**src/rtl/framebuffer_scanout.sv**
```systemverilog
// Framebuffer scanout: raster timing generator, word prefetch from a
// sync-read RAM port into a small FIFO, and pixel unpacking to the DAC.
// All video outputs are registered and lag the raster counters by one clock.
module framebuffer_scanout #(
  parameter int WIDTH      = 32,
  parameter int ADDR_WIDTH = 16,
  parameter int PIX_BITS   = 8,
  parameter int H_ACTIVE   = 640,
  parameter int H_FP       = 16,
  parameter int H_SYNC     = 96,
  parameter int H_BP       = 48,
  parameter int V_ACTIVE   = 480,
  parameter int V_FP       = 10,
  parameter int V_SYNC     = 2,
  parameter int V_BP       = 33,
  parameter int FIFO_DEPTH = 4
) (
  input  logic                  clk,
  input  logic                  reset_sink_reset_n,
  input  logic                  enable,
  input  logic [ADDR_WIDTH-1:0] base_address,
  output logic [ADDR_WIDTH-1:0] rd_address,
  output logic                  rd_en,
  input  logic [WIDTH-1:0]      rd_data,
  output logic                  de,
  output logic                  hsync,
  output logic                  vsync,
  output logic [PIX_BITS-1:0]   pixel,
  output logic                  vblank_irq,
  output logic                  underflow
);

  localparam int PIX_PER_WORD = WIDTH / PIX_BITS;
  localparam int H_TOTAL      = H_ACTIVE + H_FP + H_SYNC + H_BP;
  localparam int V_TOTAL      = V_ACTIVE + V_FP + V_SYNC + V_BP;
  localparam int FRAME_WORDS  = (H_ACTIVE * V_ACTIVE) / PIX_PER_WORD;
  localparam int HC_W         = $clog2(H_TOTAL);
  localparam int VC_W         = $clog2(V_TOTAL);
  localparam int IDX_W        = $clog2(FRAME_WORDS + 1);
  localparam int PTR_W        = $clog2(FIFO_DEPTH);
  localparam int CNT_W        = PTR_W + 1;
  localparam int OCC_W        = PTR_W + 2;
  localparam int K_W          = (PIX_PER_WORD > 1) ? $clog2(PIX_PER_WORD) : 1;

  localparam logic [HC_W-1:0]  H_ACT_C  = HC_W'(H_ACTIVE);
  localparam logic [HC_W-1:0]  H_SS_C   = HC_W'(H_ACTIVE + H_FP);
  localparam logic [HC_W-1:0]  H_SE_C   = HC_W'(H_ACTIVE + H_FP + H_SYNC);
  localparam logic [HC_W-1:0]  H_LAST_C = HC_W'(H_TOTAL - 1);
  localparam logic [VC_W-1:0]  V_ACT_C  = VC_W'(V_ACTIVE);
  localparam logic [VC_W-1:0]  V_SS_C   = VC_W'(V_ACTIVE + V_FP);
  localparam logic [VC_W-1:0]  V_SE_C   = VC_W'(V_ACTIVE + V_FP + V_SYNC);
  localparam logic [VC_W-1:0]  V_LAST_C = VC_W'(V_TOTAL - 1);
  localparam logic [IDX_W-1:0] WORDS_C  = IDX_W'(FRAME_WORDS);
  localparam logic [OCC_W-1:0] DEPTH_C  = OCC_W'(FIFO_DEPTH);
  localparam logic [K_W-1:0]   K_LAST_C = K_W'(PIX_PER_WORD - 1);

  if ((H_ACTIVE * V_ACTIVE) % PIX_PER_WORD != 0) begin : g_chk_words
    $error("active pixel count must be a multiple of pixels per word");
  end
  if ((FIFO_DEPTH < 2) || ((1 << PTR_W) != FIFO_DEPTH)) begin : g_chk_depth
    $error("FIFO_DEPTH must be a power of two and at least 2");
  end

  logic [HC_W-1:0]       r_h_cnt;
  logic [VC_W-1:0]       r_v_cnt;
  logic                  r_en_lat;
  logic [ADDR_WIDTH-1:0] r_base;
  logic [IDX_W-1:0]      r_idx;
  logic                  r_rd_en;
  logic                  r_rd_vld;
  logic [ADDR_WIDTH-1:0] r_rd_addr;
  logic [WIDTH-1:0]      r_mem [FIFO_DEPTH];
  logic [PTR_W-1:0]      r_wr_ptr;
  logic [PTR_W-1:0]      r_rd_ptr;
  logic [CNT_W-1:0]      r_count;
  logic [K_W-1:0]        r_k;
  logic                  r_de;
  logic                  r_hsync;
  logic                  r_vsync;
  logic [PIX_BITS-1:0]   r_pixel;
  logic                  r_irq;
  logic                  r_underflow;

  logic                  w_h_wrap;
  logic                  w_frame_start;
  logic                  w_active;
  logic [OCC_W-1:0]      w_occ;
  logic                  w_fetch;
  logic                  w_push;
  logic                  w_pop;
  logic                  w_consume;
  logic                  w_starve;
  logic [WIDTH-1:0]      w_head;
  logic [PIX_BITS-1:0]   w_pix;

  assign w_h_wrap      = (r_h_cnt == H_LAST_C);
  assign w_frame_start = (r_h_cnt == '0) && (r_v_cnt == V_LAST_C);
  assign w_active      = (r_h_cnt < H_ACT_C) && (r_v_cnt < V_ACT_C);

  // Occupancy counts words already issued but not yet pushed, so the FIFO cannot overflow.
  assign w_occ     = OCC_W'(r_count) + OCC_W'(r_rd_en) + OCC_W'(r_rd_vld);
  assign w_fetch   = r_en_lat && (r_idx < WORDS_C) && (w_occ < DEPTH_C) && !w_frame_start;
  // Data returning across a frame start belongs to the old frame and is dropped.
  assign w_push    = r_rd_vld && !w_frame_start;
  assign w_consume = w_active && r_en_lat && (r_count != '0);
  assign w_starve  = w_active && r_en_lat && (r_count == '0);
  assign w_pop     = w_consume && (r_k == K_LAST_C);

  // Select the current pixel slice from the FIFO head word, low bits first.
  always_comb begin
    w_head = r_mem[r_rd_ptr];
    w_pix  = '0;
    for (int i = 0; i < PIX_PER_WORD; i++) begin
      if (r_k == K_W'(i)) w_pix = w_head[i*PIX_BITS +: PIX_BITS];
    end
  end

  // Raster counters: h free-runs, v advances on h wrap.
  always_ff @(posedge clk or negedge reset_sink_reset_n) begin
    if (!reset_sink_reset_n) begin
      r_h_cnt <= '0;
      r_v_cnt <= '0;
    end else begin
      r_h_cnt <= w_h_wrap ? '0 : r_h_cnt + HC_W'(1);
      if (w_h_wrap) r_v_cnt <= (r_v_cnt == V_LAST_C) ? '0 : r_v_cnt + VC_W'(1);
    end
  end

  // Frame configuration latch and read issue; restarted at every frame start.
  always_ff @(posedge clk or negedge reset_sink_reset_n) begin
    if (!reset_sink_reset_n) begin
      r_en_lat  <= 1'b0;
      r_base    <= '0;
      r_idx     <= '0;
      r_rd_en   <= 1'b0;
      r_rd_vld  <= 1'b0;
      r_rd_addr <= '0;
    end else begin
      r_rd_en  <= w_fetch;
      r_rd_vld <= r_rd_en && !w_frame_start;
      if (w_frame_start) begin
        r_en_lat <= enable;
        r_base   <= base_address;
        r_idx    <= '0;
      end else if (w_fetch) begin
        r_idx     <= r_idx + IDX_W'(1);
        r_rd_addr <= r_base + ADDR_WIDTH'(r_idx);
      end
    end
  end

  // FIFO storage; contents need no reset since the count gates every read.
  always_ff @(posedge clk) begin
    if (w_push) r_mem[r_wr_ptr] <= rd_data;
  end

  // FIFO pointers, count and pixel slice index.
  always_ff @(posedge clk or negedge reset_sink_reset_n) begin
    if (!reset_sink_reset_n) begin
      r_wr_ptr <= '0;
      r_rd_ptr <= '0;
      r_count  <= '0;
      r_k      <= '0;
    end else if (w_frame_start) begin
      r_wr_ptr <= '0;
      r_rd_ptr <= '0;
      r_count  <= '0;
      r_k      <= '0;
    end else begin
      if (w_push) r_wr_ptr <= r_wr_ptr + PTR_W'(1);
      if (w_pop)  r_rd_ptr <= r_rd_ptr + PTR_W'(1);
      case ({w_push, w_pop})
        2'b10:   r_count <= r_count + CNT_W'(1);
        2'b01:   r_count <= r_count - CNT_W'(1);
        default: r_count <= r_count;
      endcase
      if (w_consume) r_k <= (r_k == K_LAST_C) ? '0 : r_k + K_W'(1);
    end
  end

  // Registered video outputs, one clock behind the counters.
  always_ff @(posedge clk or negedge reset_sink_reset_n) begin
    if (!reset_sink_reset_n) begin
      r_de        <= 1'b0;
      r_hsync     <= 1'b1;
      r_vsync     <= 1'b1;
      r_pixel     <= '0;
      r_irq       <= 1'b0;
      r_underflow <= 1'b0;
    end else begin
      r_de    <= w_active;
      r_hsync <= !((r_h_cnt >= H_SS_C) && (r_h_cnt < H_SE_C));
      r_vsync <= !((r_v_cnt >= V_SS_C) && (r_v_cnt < V_SE_C));
      r_pixel <= w_consume ? w_pix : '0;
      r_irq   <= (r_h_cnt == '0) && (r_v_cnt == V_ACT_C);
      if (w_frame_start)  r_underflow <= 1'b0;
      else if (w_starve)  r_underflow <= 1'b1;
    end
  end

  assign rd_en      = r_rd_en;
  assign rd_address = r_rd_addr;
  assign de         = r_de;
  assign hsync      = r_hsync;
  assign vsync      = r_vsync;
  assign pixel      = r_pixel;
  assign vblank_irq = r_irq;
  assign underflow  = r_underflow;

endmodule

```
**config.mk**
```make
export PLATFORM = asap7
export DESIGN_NAME = framebuffer_scanout
export DESIGN_NICKNAME = d
export VERILOG_FILES = /design/src/rtl/framebuffer_scanout.sv
export SDC_FILE = /design/constraint.sdc
export NUM_CORES = 1
export LEC_CHECK = 0
export BUFFER_PORTS_ARGS = -buffer_cell BUFx2_ASAP7_75t_R
export CORE_MARGIN = 3
export CORE_UTILIZATION = 35
export CORNER = TC
export CTS_CLUSTER_SIZE = 14
export DETAILED_ROUTE_END_ITERATION = 8
export PLACE_DENSITY_LB_ADDON = 0.1
export SETUP_SLACK_MARGIN = 15.0
export SLEW_MARGIN = 20
export SYNTH_ARGS = -nofsm -noshare
export SYNTH_HDL_FRONTEND = slang
export SYNTH_SLANG_ARGS = --single-unit
```
**constraint.sdc**
```tcl
# times in ps, capacitances in fF
create_clock -name clk -period 410 [get_ports clk]
set_input_delay 102.5 -clock clk [delete_from_list [all_inputs] [get_ports clk]]
set_output_delay 102.5 -clock clk [all_outputs]
set_load 1 [all_outputs]
```
Word level (Yosys, flattened, before mapping) --
Memories as Yosys holds them, arrays and structs flattened. Index checks and enable logic that the tools add are counted.
Storage, ports and cells: bits in registers 94, bits in latches 0, memory bits (writable) 128, bits in read-only memories 0, input bits 51, output and inout bits 30, word-level logic and storage cells 97, memories kept 1
Cells by class: add/sub/neg operators 11, multiply operators 0, divide/modulo/power cells 0, order comparisons 8, eq/ne operators 8, shifts and indexed selects 0, multiplexer cells 22, bitwise gates (word level) 1, reductions and logical operators 28
Memory list:
- r_mem | depth 4, width 32, read ports 1, clocked after Yosys merged registers in 0, write ports 1, RTL line 72 | logic [WIDTH-1:0] r_mem [FIFO_DEPTH];
Operators by type and width (number):
- 8-bit two-way mux | 5
- 17-bit two-way mux | 2
- 10-bit by 1-bit adder with 10-bit output (second input constant) | 2
- 10-bit == test (second input constant) | 2
- 10-bit < comparator (second input constant) | 2
- 10-bit by 9-bit < comparator with 1-bit output (second input constant) | 2
- 10-bit two-way mux | 2
- 17-bit by 1-bit adder with 17-bit output (second input constant) | 1
- 17-bit < comparator (second input constant) | 1
- 16-bit adder | 1
- 1-bit logical AND | 14
- 2-bit two-way mux | 7
- 10-bit by 9-bit == test with 1-bit output (second input constant) | 1
- 10-bit >= comparator (second input constant) | 1
- 10-bit by 9-bit >= comparator with 1-bit output (second input constant) | 1
- 10-bit zero test | 1
- 2-bit nonzero test | 5
- 2-bit by 1-bit adder with 2-bit output (second input constant) | 3
- 2-bit == test (second input constant) | 3
- 3-bit case mux with 2 select lines | 1
- 3-bit nonzero test | 2
- 3-bit by 1-bit adder with 4-bit output | 1
- 4-bit by 1-bit adder with 4-bit output | 1
- 2-bit by 1-bit == test with 1-bit output (second input constant) | 2
- other kinds (10) | 15

Longest topological paths before layout --
Gate-level depths: netlist of the first run.
depth in word-level cells 8, mapped depth 9, depth with buffers taken out 8

Worst setup path after synthesis of the first run --
Ideal clock, no wire load.
path kind reg-to-reg, start register r_h_cnt[0], end register r_v_cnt[8], setup time 18.9 ps, data arrival time 377.6 ps, required time 391.1 ps, path slack 13.5 ps, stages on the path, launching flop included 9, cells stage by stage DFFASRHQNx1 > OR5x1 > BUFx3 > OR5x1 > BUFx3 > OR5x1 > OR3x1 > OR2x2 > XOR2x2
Between the ends: word-level cells in the longest chain between the ends 1
RTL lines:
- start: declaration | RTL line 64 | logic [HC_W-1:0] r_h_cnt;
- start signal: assignment | RTL line 124 | r_h_cnt <= w_h_wrap ? '0 : r_h_cnt + HC_W'(1);
- 10-bit == test | RTL line 96 | assign w_h_wrap = (r_h_cnt == H_LAST_C);
- end signal: assignment | RTL line 125 | if (w_h_wrap) r_v_cnt <= (r_v_cnt == V_LAST_C) ? '0 : r_v_cnt + VC_W'(1);
- end: declaration | RTL line 65 | logic [VC_W-1:0] r_v_cnt;
No other way between the ends. A chain may end at the register's enable or synchronous reset.

Worst setup path after layout of the first run --
start register r_h_cnt[0], end memory r_mem[2][0]
Between the ends: word-level cells in the longest chain between the ends 6
RTL lines:
- 10-bit zero test | RTL line 97 | assign w_frame_start = (r_h_cnt == '0) && (r_v_cnt == V_LAST_C);
- 1-bit logical AND | RTL line 97
- 1-bit zero test | RTL line 104 | assign w_push = r_rd_vld && !w_frame_start;
- 1-bit logical AND | RTL line 104
- 1-bit two-way mux | RTL line 154 | if (w_push) r_mem[r_wr_ptr] <= rd_data;
- 1-bit two-way mux (not written as such) | RTL line 154
- end: declaration | RTL line 72
No other way between the ends.

==> impl_metrics.json, run 1 <==
{
  "endpoint_kind": "register",
  "dp_hpwl_mm": 2.31,
  "power_switching_share_pct": 23.3,
  "fmax_mhz": 2630,
  "syn_area_um2": 165,
  "peakVddDrop_uv": 3880,
  "grt_pass1_vias": 9463,
  "routed-wl-m3_mm": 1.51,
  "clockRootBuffer": "BUFx8",
  "outcome": "finished, final reports clean",
  "synth_compound_area_share_pct": 20.6,
  "power.leakage_nw": 178,
  "cts_inserted_buffers": 19,
  "synth_area_per_cell_um2": 0.136,
  "drtIter0Drc": 206,
  "synth_area_leaders": "DFFHQNx1 (23%), DFFASRHQNx1 (22%), NAND2x1 (11%)",
  "initial_core_util_pct": 35.6,
  "p_int_w": 0.000853,
  "synthAdderAreaFrac_pct": 0.602,
  "crit_fanout": 64,
  "synthSimpleGateAreaFrac_pct": 23.1,
  "ctsResizeCount": 0,
  "p_total_w": 0.00111,
  "routed_wl_mm": 3.43,
  "fp-row-count": 79,
  "finalHoldViolCount": 0,
  "placed_cell_area_um2": 177,
  "timing.slew.headroom_pct": 30.5,
  "die_h_um": 27.7,
  "tightest_slew_ps": 222,
  "holdCritPathClass": "in -> async",
  "gr-total-overflow": 0,
  "wl_m4_um": 210,
  "via_per_inst": 6.92,
  "min_period_over_period_pct": 92.8,
  "clock_latency_ps": 89,
  "synth_top_area_cell": "DFFHQNx1",
  "synthCells": 1210,
  "switchingPower_w": 0.000259,
  "drtAntennaViolNets": 0,
  "maxSlewViolCount": 0,
  "p_comb_share_pct": 2.2,
  "cts_tree": "built",
  "place_ws_ps": 49.4,
  "skew_ps": 8.45,
  "stdcell_area_um2": 184,
  "chipWidth_um": 27.7,
  "cts_num_sinks": 222,
  "num-nets-final": 1413,
  "yosysTopAreaCellShare_pct": 22.7,
  "port_buffers": 80,
  "drc": 0,
  "core_um2": 462,
  "route.layer.m2.wl_mm": 1.57,
  "cts_hold_repair.buffers": 0,
  "crit_type": "reg -> reg",
  "rsz0062_at_grt": "false",
  "seqPwrFrac_pct": 47.2,
  "wl_per_cell_um": 2.24,
  "grt_first_pass_wirelength_mm": 5.24,
  "place_congestion": 0.541,
  "synth_comb_area_leader": "simple AND/OR/NAND/NOR gates",
  "num_vias": 10600,
  "yosysWarnings": 1,
  "postCtsSetupRepairBufs": 0,
  "cp_data_required_time_ps": 481,
  "drive_gt1_share_pct": 36.2,
  "synth-xor-area-share_pct": 4.38,
  "power_density_nw_per_um2": 6050,
  "drtPass1Iterations": 4,
  "min_period_ps": 380,
  "die_area_um2": 767,
  "ios": 81,
  "placed_cells": 1498,
  "area_growth_pct": 11.6,
  "final_cells": 1529,
  "setup_slack_ps": 29.7,
  "setup_viol": 0,
  "layout_common_cells": "NAND2x1 (212), OA21x2 (152), DFFHQNx1 (128)",
  "synthDistinctLibCells": 37,
  "tns_ps": 0,
  "critPathLaunchType": "register",
  "clk_pin_slew_ps": 13,
  "p_clk_share_pct": 50.6,
  "cts_max_level": 1,
  "yosysSeqAreaShare_pct": 44.3,
  "ys_ff_latch": 222,
  "track_usage_pct": 5.24,
  "n_fill_cell": 2342,
  "grt_max_degree": 65,
  "clockBufferDepth": 3,
  "drv_cap": 0,
  "antenna_cells": 0,
  "final_common_cell": "NAND2x1",
  "arrival_ps": 451
}
==> worst paths after layout <==
kind | from | endpoint | slack (ps) | cells past startpoint
max reg2reg | r_h_cnt[0] | r_mem[2][0] | 30 | 6
min in group clk | base_address[9] | r_base[9] | 38 | 2
max | r_h_cnt[0] | r_mem[2][0] | 30 | 6
max in group asynchronous | reset_sink_reset_n | r_base[13] | 274 | 2
min | reset_sink_reset_n | vblank_irq | 24 | 1
min reg2reg | r_mem[3][5] | r_mem[3][5] | 66 | 2
==> synth_stat cells (all sizes together) <==
cell type    n
AND2        29
AND3        38
AND4         9
AND5         5
AO21        36
AO211        3
AO22         1
AO31         2
AO32         1
AOI21        5
AOI211       1
AOI221       1
BUF         86
DFFASRHQN   94
DFFHQN     128
FA           1
INV        119
MAJ          6
NAND2      212
NAND3        4
NOR2        26
OA21       152
OA211       83
OA22         3
OA221        2
OA222        2
OA31         2
OAI21       12
OAI22        1
OR2         13
OR3         65
OR4         16
OR5          6
TIEHI        1
XNOR2       25
XOR2        20
==> routing by layer <==
layer	vias up	share of wire [%]	track usage, %
M7	-	0	0
M6	0	0	0
M5	0	4.1	1.47
M4	68	6.1	1.41
M3	320	44	9.68
M2	5944	46	13.0
M1	4251	-	-
==> registers in the layout (all words and copies together) (netlist names), 2 cells and up <==
| name | count |
|---|---|
| r_mem | 128 |
| r_v_cnt | 10 |
| r_base | 16 |
| r_count | 3 |
| r_h_cnt | 10 |
| pixel | 8 |
| r_k | 2 |
| rd_address | 16 |
| r_idx | 17 |
| r_rd_ptr | 2 |
| r_wr_ptr | 2 |
==> power by group through the flow <==
stage / Combinational, W / Clock (W) / Sequential, W
final: 0.0000247 / 0.000562 / 0.000525
after global routing: 0.0000269 / 0.000596 / 0.000524
after CTS: 0.0000250 / 0.000574 / 0.000525
after detailed placement: 0.0000249 / 0 / 0.000538
after global placement: 0.0000249 / 0 / 0.000538
after floorplan: 0.00000614 / 0 / 0.000538
==> stage by stage <==
step                hold slack, ps  utilization (%)
floorplan                     59.4                -
global placement              61.5             38.4
detailed placement            63.7             38.4
CTS                           22.1             39.8
global route                  20.6             39.8
finish                        24.0             39.8
==> cell families after synthesis <==
family,Yosys count
other,1
adder cells (fa/ha/maj),7
XOR/XNOR,45
buffers and inverters,205
AO/OA/AOI/OAI,307
flip-flops,222
AND/OR/NAND/NOR,423
==> worst max-delay path, cell delays in order, from the launching register on <==
cell and delay [ps]:
DFFASRHQNx1 76, AND4x1 38, AND3x1 42, AO31x2 35, OR3x1 22, BUFx6f 31, OA21x2 50
==> area by class of cell <==
cell class | count | area (um2) | share of cell area [%]
Multi-Input combinational cell | 782 | 80.1 | 43.6
Sequential cell | 222 | 73.0 | 39.7
Timing Repair Buffer | 123 | 10.1 | 5.51
Clock buffer | 30 | 6.50 | 3.54
Inverter | 119 | 5.21 | 2.83
Tap cell | 158 | 4.61 | 2.51
Tie cell | 94 | 4.11 | 2.24
Clock inverter | 1 | 0.146 | 0.0793
Note: power is estimated with default switching activity, not from simulation.
==> run 2, diff against run 1 <==
- PLACE_DENSITY_LB_ADDON: 0.1 -> 0.25
==> run 2 against run 1 <==
Compared with the run above:
- non-clock buffer count down 1
- clock power grew 0.7%
- clock-buffer cell count is 1 higher
- largest cell class unchanged
- global-route usage shrank 0.20 points
- sequential share of layout area barely moved
- final cell count unchanged
- clock skew increased by 0.38 ps
- core utilization about the same
- critical path depth is the same
==> impl_metrics.json, run 2 (same netlist as run 1, synthesis figures left out) <==
{
  "outcome": "finished, final reports clean",
  "drtPass1Iterations": 4,
  "drtAntennaViolNets": 0,
  "top_regs": "r_mem: 128 flops, r_idx: 17 flops",
  "min_period_ps": 363,
  "area_growth_pct": 11.6,
  "p_comb_share_pct": 2.2,
  "slowest_delay_ps": 78,
  "p_total_w": 0.00112,
  "final_common_cell": "NAND2x1",
  "dp_hpwl_mm": 2.24,
  "endpoint_kind": "register",
  "drv_cap": 0,
  "clk_pin_slew_ps": 13,
  "chipWidth_um": 27.7,
  "crit_path_top_delay_cell": "DFFASRHQNx1",
  "fp-row-count": 79,
  "power_density_nw_per_um2": 6070,
  "num-nets-final": 1412,
  "clock_latency_ps": 89,
  "routed_wl_mm": 3.31,
  "crit_start": "r_h_cnt[0]",
  "grt_pass1_vias": 9417,
  "gr-total-overflow": 0,
  "die_h_um": 27.7,
  "p_int_w": 0.000855,
  "min_period_over_period_pct": 88.5,
  "post-route-util_pct": 39.8,
  "ios": 81,
  "num_vias": 10700,
  "crit_type": "reg -> reg",
  "power.leakage_nw": 178,
  "wl_per_cell_um": 2.16,
  "finalHoldViolCount": 0,
  "ctsResizeCount": 0,
  "arrival_ps": 431,
  "switchingPower_w": 0.000260,
  "seqPwrFrac_pct": 47.0,
  "tns_ps": 0,
  "worstReg2RegEnd": "r_v_cnt[8]",
  "p_clk_share_pct": 50.7,
  "clockRootBuffer": "BUFx8",
  "critPathLaunchType": "register",
  "maxSlewViolCount": 0,
  "grt_max_degree": 78,
  "timing.slew.headroom_pct": 54.5,
  "path_cells": "OR5x1, OR5x1, OR5x1, OR3x1, OR2x2, XOR2x2",
  "postCtsSetupRepairBufs": 0,
  "place_congestion": 0.536,
  "cts_num_sinks": 222,
  "cts_tree": "built",
  "antenna_cells": 0,
  "track_usage_pct": 5.04,
  "drc": 0,
  "drive_gt1_share_pct": 36.2,
  "skew_ps": 8.83,
  "route.layer.m2.wl_mm": 1.46,
  "initial_core_util_pct": 35.6,
  "layout_common_cells": "NAND2x1 (212), OA21x2 (152), DFFHQNx1 (128)",
  "clockBufferDepth": 3,
  "peakVddDrop_uv": 3810,
  "fmax_mhz": 2760,
  "final_cells": 1529,
  "largest-register": "r_mem",
  "cp_data_required_time_ps": 478,
  "path_common_cell": "OR5x1",
  "regToRegStartpoint": "r_h_cnt[0]",
  "crit_fanout": 6,
  "cts_inserted_buffers": 19,
  "rrSetupSlack_ps": 47,
  "worst_r2r_path_depth": 6,
  "routed-wl-m3_mm": 1.48,
  "cts_hold_repair.buffers": 0,
  "wl_m4_um": 249,
  "rsz0062_at_grt": "false",
  "setup_viol": 0,
  "core_um2": 462,
  "power_switching_share_pct": 23.3,
  "tightest_slew_ps": 146,
  "die_area_um2": 767,
  "largest_reg_flops": 128,
  "cts_max_level": 1,
  "drtIter0Drc": 228,
  "holdCritPathClass": "in -> async",
  "via_per_inst": 6.98,
  "grt_first_pass_wirelength_mm": 5.10,
  "port_buffers": 80,
  "placed_cells": 1497
}
-- run 2: cell types whose count changed in the layout (fill, tap and decap cells not counted) --
cell,delta
BUFx2,+1
BUFx6f,-2
BUFx10,+1
-- run 2: metal layers --
| layer | share of wire [%] | track usage [%] | up-vias |
|---|---|---|---|
| M7 | 0 | 0 | - |
| M6 | 0 | 0 | 0 |
| M5 | 3.4 | 1.10 | 4 |
| M4 | 7.5 | 1.89 | 71 |
| M3 | 45 | 9.40 | 335 |
| M2 | 44 | 12.2 | 6011 |
| M1 | - | - | 4250 |
-- run 2: worst max-delay path: cells and delay by family, from the launching register on --
kind             cells  cell delay [ps]
AND/OR/NAND/NOR      5              230
flip-flops           1               78
XOR/XNOR             1               33
-- run 2: power groups by stage --
stage          clock network [W]  registers [W]    logic, W
6_report                0.000566       0.000525   0.0000249
5_1_grt                 0.000596       0.000523   0.0000270
4_1_cts                 0.000576       0.000525   0.0000251
3_5_place_dp                   0       0.000538   0.0000250
3_3_place_gp                   0       0.000538   0.0000249
2_1_floorplan                  0       0.000538  0.00000614
-- run 2: metrics by stage --
step                area (um2)  setup slack (ps)  hold WS, ps
global placement           177              53.0         61.5
detailed placement         177              50.3         63.2
global route               184              37.0         30.0
finish                     184              47.2         29.6
floorplan                  169              22.3         59.4
CTS                        184              45.0         30.1
-- run 2: worst max path at each step --
| stage | cells past startpoint | to |
|---|---|---|
| after floorplan | 8 | r_v_cnt[8] |
| final | 6 | r_v_cnt[8] |
| after detailed placement | 8 | rd_address[12] |
| after CTS | 8 | rd_address[12] |
| after global placement | 8 | rd_address[12] |
| after global routing | 8 | rd_address[12] |
-- run 2: area by class of cell --
class,instances,area [um2]
fillers,2242,278
multi-input cells,782,80.1
flip-flops and latches,222,73.0
repair buffers,122,10.0
clock buffers,31,6.58
inverters,119,5.21
well taps,158,4.61
tie cells,94,4.11
clock inverters,1,0.146
